**src/rtl/sniff_pkg.sv**
```systemverilog
// Shared definitions for the sniffer capture FIFO: default widths, pointer/level
// types and a constant-function clog2.
package sniff_pkg;

  localparam int SNIFF_DW = 8;
  localparam int SNIFF_AW = 8;

  typedef logic [SNIFF_AW-1:0] sniff_ptr_t;
  typedef logic [SNIFF_AW:0]   sniff_level_t;

  function automatic int clog2(input int value);
    int r;
    r = 0;
    while ((1 << r) < value) r++;
    return r;
  endfunction

endpackage

```
**src/rtl/sniff_fifo_ram.sv**
```systemverilog
// Simple dual-port storage for sniff_fifo: one write port, one registered read
// port with enable. No reset so the array maps onto block RAM.
module sniff_fifo_ram #(
  parameter int DW = 8,
  parameter int AW = 8
) (
  input  logic          clk,
  input  logic          we_i,
  input  logic [AW-1:0] waddr_i,
  input  logic [DW-1:0] wdata_i,
  input  logic          re_i,
  input  logic [AW-1:0] raddr_i,
  output logic [DW-1:0] rdata_o
);

  logic [DW-1:0] mem [2**AW];

  always_ff @(posedge clk) begin
    if (we_i) mem[waddr_i] <= wdata_i;
    if (re_i) rdata_o <= mem[raddr_i];
  end

endmodule

```
**src/rtl/sniff_fifo.sv**
```systemverilog
// Never-stalling capture FIFO with registered valid/ready output stage.
// Optional saturating drop counter enabled by `define SNIFF_FIFO_DROP_CNT_EN.
module sniff_fifo
  import sniff_pkg::*;
#(
  parameter int DW       = SNIFF_DW,
  parameter int AW       = SNIFF_AW,
  parameter int AF_LEVEL = 2**AW - 4,
  parameter int CW       = 16
) (
  input  logic          clk,
  input  logic          reset,
  input  logic          clear,
  input  logic          in_valid,
  input  logic [DW-1:0] in_data,
  output logic          out_valid,
  input  logic          out_ready,
  output logic [DW-1:0] out_data,
  output logic [AW:0]   level,
  output logic          empty,
  output logic          full,
  output logic          almost_full,
  output logic          overflow,
  output logic [CW-1:0] drop_count
);

  localparam int          LW      = clog2(2**AW) + 1;
  localparam logic [LW-1:0] DEPTH_L = LW'(2**AW);
  localparam logic [LW-1:0] AF_L    = LW'(AF_LEVEL);

  logic [AW-1:0] wr_ptr_q, wr_ptr_d, rd_ptr_q, rd_ptr_d;
  logic [LW-1:0] level_q, level_d;
  logic          empty_q, empty_d, full_q, full_d, af_q, af_d;
  logic          out_valid_q, out_valid_d, overflow_q, overflow_d;
  logic          wr_accept, wr_drop, fetch;

  // full is the registered flag, so a same-cycle fetch never rescues a write.
  always_comb begin
    wr_accept = in_valid && !full_q && !clear;
    wr_drop   = in_valid &&  full_q && !clear;
    fetch     = !empty_q && (!out_valid_q || out_ready) && !clear;

    wr_ptr_d    = wr_ptr_q + AW'(wr_accept);
    rd_ptr_d    = rd_ptr_q + AW'(fetch);
    level_d     = level_q + LW'(wr_accept) - LW'(fetch);
    overflow_d  = overflow_q || wr_drop;
    out_valid_d = out_valid_q;
    if (fetch)          out_valid_d = 1'b1;
    else if (out_ready) out_valid_d = 1'b0;

    if (clear) begin
      wr_ptr_d    = '0;
      rd_ptr_d    = '0;
      level_d     = '0;
      overflow_d  = 1'b0;
      out_valid_d = 1'b0;
    end

    empty_d = (level_d == '0);
    full_d  = (level_d == DEPTH_L);
    af_d    = (level_d >= AF_L);
  end

  always_ff @(posedge clk) begin
    if (reset) begin
      wr_ptr_q    <= '0;
      rd_ptr_q    <= '0;
      level_q     <= '0;
      empty_q     <= 1'b1;
      full_q      <= 1'b0;
      af_q        <= 1'b0;
      out_valid_q <= 1'b0;
      overflow_q  <= 1'b0;
    end else begin
      wr_ptr_q    <= wr_ptr_d;
      rd_ptr_q    <= rd_ptr_d;
      level_q     <= level_d;
      empty_q     <= empty_d;
      full_q      <= full_d;
      af_q        <= af_d;
      out_valid_q <= out_valid_d;
      overflow_q  <= overflow_d;
    end
  end

  sniff_fifo_ram #(.DW(DW), .AW(AW)) u_ram (
    .clk     (clk),
    .we_i    (wr_accept),
    .waddr_i (wr_ptr_q),
    .wdata_i (in_data),
    .re_i    (fetch),
    .raddr_i (rd_ptr_q),
    .rdata_o (out_data)
  );

`ifdef SNIFF_FIFO_DROP_CNT_EN
  logic [CW-1:0] drop_q, drop_d;

  // Saturating; only reset clears it so losses survive a flush.
  always_comb begin
    drop_d = drop_q;
    if (wr_drop && (drop_q != {CW{1'b1}})) drop_d = drop_q + 1'b1;
  end

  always_ff @(posedge clk) begin
    if (reset) drop_q <= '0;
    else       drop_q <= drop_d;
  end

  assign drop_count = drop_q;
`else
  assign drop_count = '0;
`endif

  assign out_valid   = out_valid_q;
  assign level       = level_q;
  assign empty       = empty_q;
  assign full        = full_q;
  assign almost_full = af_q;
  assign overflow    = overflow_q;

endmodule

```
**config.mk**
```make
export PLATFORM = asap7
export DESIGN_NAME = sniff_fifo
export DESIGN_NICKNAME = d
export VERILOG_FILES = /design/src/rtl/sniff_pkg.sv /design/src/rtl/sniff_fifo_ram.sv /design/src/rtl/sniff_fifo.sv
export SDC_FILE = /design/constraint.sdc
export NUM_CORES = 2
export LEC_CHECK = 0
export ABC_AREA = 1
export BUFFER_PORTS_ARGS = -buffer_cell BUFx2_ASAP7_75t_R
export CORE_UTILIZATION = 50
export CORNER = BC
export DETAILED_ROUTE_END_ITERATION = 10
export PLACE_DENSITY = 0.7
export SLEW_MARGIN = 20
export SYNTH_ARGS = -nofsm -noshare
export SYNTH_HDL_FRONTEND = slang
export SYNTH_SLANG_ARGS = --single-unit
```
**constraint.sdc**
```tcl
# times in ps, capacitances in fF
create_clock -name clk -period 260 [get_ports clk]
set_input_delay 26 -clock clk [delete_from_list [all_inputs] [get_ports clk]]
set_output_delay 26 -clock clk [all_outputs]
set_load 5 [all_outputs]
```
==> summary.md <==
| Metric | Value |
|---|---|
| Outcome | `finished, violations left` |
| Violated checks | `setup timing` |
| Worst path bufs/invs | `4` |
| I/O pins | `51` |
| Post-DRT Antenna Nets | `0` |
| DR DRC count | `0` |
| Synth Warn # | `1` |
| Syn Std Cell Area | `1483 sq um` |
| First-pass GRT wire length | `54260 um` |
| Finished layout cell area | `1622 sq um` |
| Detail Route M4 WL | `4865 um` |
| Primary FF master, synth | `DFFHQNx1` |
| Slowest-stage cell, CP | `DFFHQNx3` |
| Worst path max stage delay | `51 ps` |
| WL M3 | `18650 um` |
| Clock slew at reported path FFs | `17 ps` |
| Iteration-0 DRC Markers | `2037` |
| Clock Latency Late Sink | `104 ps` |
| Total core area | `2954 sq um` |
| Fin nets | `11.81k` |
| Die width | `56.47 um` |
| Leak | `1205 nW` |
| Crit. End Element | `register` |
| Crit path kind | `reg -> reg` |
| FF+latch count, synth | `2086` |
| Final worst-path cycle share | `119.3%` |
| GRT overflow | `0` |
| RR Endpoint | `u_ram.rdata_o[6]` |
| # setup viols final | `58` |
| Final Power | `27.01 mW` |
| Initial core utilization | `50.21%` |
| Ys async rst share | `0%` |
| Startpoint class of the critical path | `register` |
| Clk root buf | `BUFx16f` |
| Crit path to | `u_ram.rdata_o[6]` |
| Dpl cell area | `1516 sq um` |
| Final min period | `310.3 ps` |
| Largest area contributor in the netlist | `DFFHQNx1` |
| RePlAce Congestion | `0.5966` |
| Sequential fraction of the synthesis area | `41.01%` |
| Final hold violation count | `0` |
| Number of CTS-inserted buffers | `111` |
| H-tree levels | `3` |
| # fillers | `14.21k` |
| Max VDD drop | `13060 uV` |
| Ranking of synthesized cells by area | `DFFHQNx1 (41%), AO21x1 (15%), NOR2x1 (14%), OAI21x1 (7.8%), OA21x2 (4.8%)` |
| Detail Placement HPWL | `24930 um` |
| Vias | `104.0k` |
| Syn-to-layout area delta | `9.337%` |
| Die Footprint | `3188 sq um` |
| CP Data Required Time | `344 ps` |
| Worst setup path start | `rd_ptr_q[0]` |
| Largest net degree at the start of global routing | `76` |
| Critical R2R Launch | `rd_ptr_q[0]` |
| Post-Layout Cell Count | `12.49k` |
| Core Rows | `201` |
| Critical path cell sequence | `BUFx6f, INVx4, BUFx6f, BUFx6f, OA21x2, AO21x1, OAI21x1, OAI21x1, OAI21x1, NOR2x1, NOR2x1, NOR2x1, OAI21x1` |
| CP top delay family | `compound AO/OA/AOI/OAI gates` |
| Pwr/cell area | `16660 nW/um^2` |
| Fmax | `3223 MHz` |
| Max-cap violations | `0` |
| Die H | `56.47 um` |
| DRT Wirelength | `38170 um` |
| Maximum fanout along the worst path | `23` |
| Relative slew slack | `29.15%` |
| Commonest non-fill, non-tap cell in the layout | `AO21x1` |
| Clock Skew | `14.27 ps` |
| Min-delay worst type | `in -> reg` |
| Dpl cells | `12.04k` |
| TritonCTS clock tree | `built` |
| Critical path's most frequent cell | `OAI21x1` |
| Share of cells above drive strength 1 | `21.37%` |
| Distinct cell type count after synthesis | `44` |
| GRT Total Usage | `13.52%` |
| ANT cells | `0` |
| Total clock sinks | `2086` |
| Wl on M2 | `14050 um` |
| Avg Cell Area, Syn | `0.1279 sq um` |
| Crit path depth | `13` |
| Critical path arrival | `395 ps` |
| Synth Instances | `11.60k` |
| Final setup margin | `-50.26 ps` |
| Most frequent cells in the layout | `AO21x1 (2530), NOR2x1 (2341), DFFHQNx1 (2080), OAI21x1 (998), OA21x2 (695)` |
| Clock tree buffer depth | `4` |
| Slew @ Worst Pin | `226.7 ps` |
| Reg2Reg Setup Slack | `-50 ps` |
| Drt via density | `8.331` |
| Post-synth top area share | `41.01%` |
| Buffers on Ports | `34` |
| Slew Viols, Final | `0` |
| Reg2reg path depth | `13` |
| Vias in the first global route | `89.71k` |
| RSZ-0062 raised after global routing | `yes` |
| DR WL/cell | `3.056 um` |
| First-pass detailed-route iteration total | `4` |
-- worst register-to-register path, stage delays in order, from the launching register on --
cell      delay, ps
DFFHQNx3         51
BUFx6f           19
INVx4            15
BUFx6f           20
BUFx6f           35
OA21x2           33
AO21x1           17
OAI21x1          11
OAI21x1           9
OAI21x1          19
NOR2x1           16
NOR2x1           16
NOR2x1           19
OAI21x1          13
-- where the power goes --
group / total [mW] / switching [mW] / internal, mW
registers: 12.2 / 0.0600 / 12.2
clock network: 11.5 / 4.55 / 6.92
logic: 3.30 / 1.96 / 1.34
-- layout make-up --
type	count	area, sq um	area share (%)
flip-flops and latches	2086	608.4	37.52
tie cells	16	0.6998	0.04315
repair buffers	1073	132.1	8.148
well taps	605	17.64	1.088
clock inverters	32	4.389	0.2706
inverters	452	20.60	1.270
multi-input cells	8056	778.2	47.98
clock buffers	168	59.60	3.675
repair inverters	1	0.08748	0.005394
-- through the flow --
step | utilization, % | setup slack, ps | setup TNS, ps | hold WS (ps)
2_1_floorplan | - | -22.79 | -64.01 | 41.13
3_3_place_gp | 51.31 | -52.01 | -1079 | 42.48
3_5_place_dp | 51.31 | -51.75 | -1388 | 43.01
4_1_cts | 53.90 | -35.76 | -268.8 | 0.1784
5_1_grt | 54.90 | -50.45 | -2138 | 11.03
6_report | 54.90 | -50.26 | -452.9 | 16.62
-- Yosys cell counts, types with 4 or more instances --
cell type / instances
AO21x1: 2531
NOR2x1: 2407
DFFHQNx1: 2086
OAI21x1: 998
BUFx2: 717
OA21x2: 695
NAND2x1: 475
INVx1: 435
AOI21x1: 305
BUFx3: 171
OR2x2: 150
NOR2x2: 78
AND2x2: 77
AND3x1: 77
AO21x2: 60
BUFx6f: 59
AOI211x1: 57
NAND2x2: 35
OAI22x1: 33
BUFx4: 30
AND2x4: 25
BUFx5: 22
INVx2: 13
OR5x1: 10
NOR3x1: 8
XOR2x2: 8
BUFx12f: 6
AOI22x1: 4
-- flip-flops by register name (all words and copies together) (netlist names) --
signal / cells
rd_ptr_q: 8
full: 1
overflow: 1
almost_full: 1
level: 9
wr_ptr_q: 8
empty: 1
u_ram.mem: 2048
out_valid: 1
u_ram.rdata_o: 8
-- routing by layer --
metal  share of wire [%]  vias to the layer above  global-route usage [%]
M1                     -                    38719                       -
M5                   1.6                        6                   1.399
M2                    37                    58142                   33.05
M3                    49                     6727                   28.06
M4                    13                      455                   3.212
M7                     0                        -                       0
M6                0.0052                        0                       0
-- timing repair --
action	4_1_cts	5_1_grt
resized for setup	107	271
setup buffers	33	112
hold buffers	57	0
pin swaps	41	93
hold endpoints to repair	889	0
setup endpoints to repair	335	615
cloned	5	48
-- cells by family after synthesis --
kind of cell | share of synthesized area (%)
compound gates | 31.45
simple gates | 20.43
flops | 41.01
buf+inv | 6.983
xor+xnor | 0.1189
fa+ha+maj | 0.01376
other cells | 0.002949
-- how the worst min path moves through the flow --
stage / start / endpoint / cells after the start
floorplan: reset / level[7] / 2
global placement: u_ram.mem[153][3] / u_ram.mem[153][3] / 2
detailed placement: u_ram.mem[9][7] / u_ram.mem[9][7] / 2
CTS: in_data[3] / u_ram.mem[222][3] / 5
global route: in_data[0] / u_ram.mem[87][0] / 5
finish: in_data[3] / u_ram.mem[222][3] / 5
Note: power is estimated with default switching activity, not from simulation.
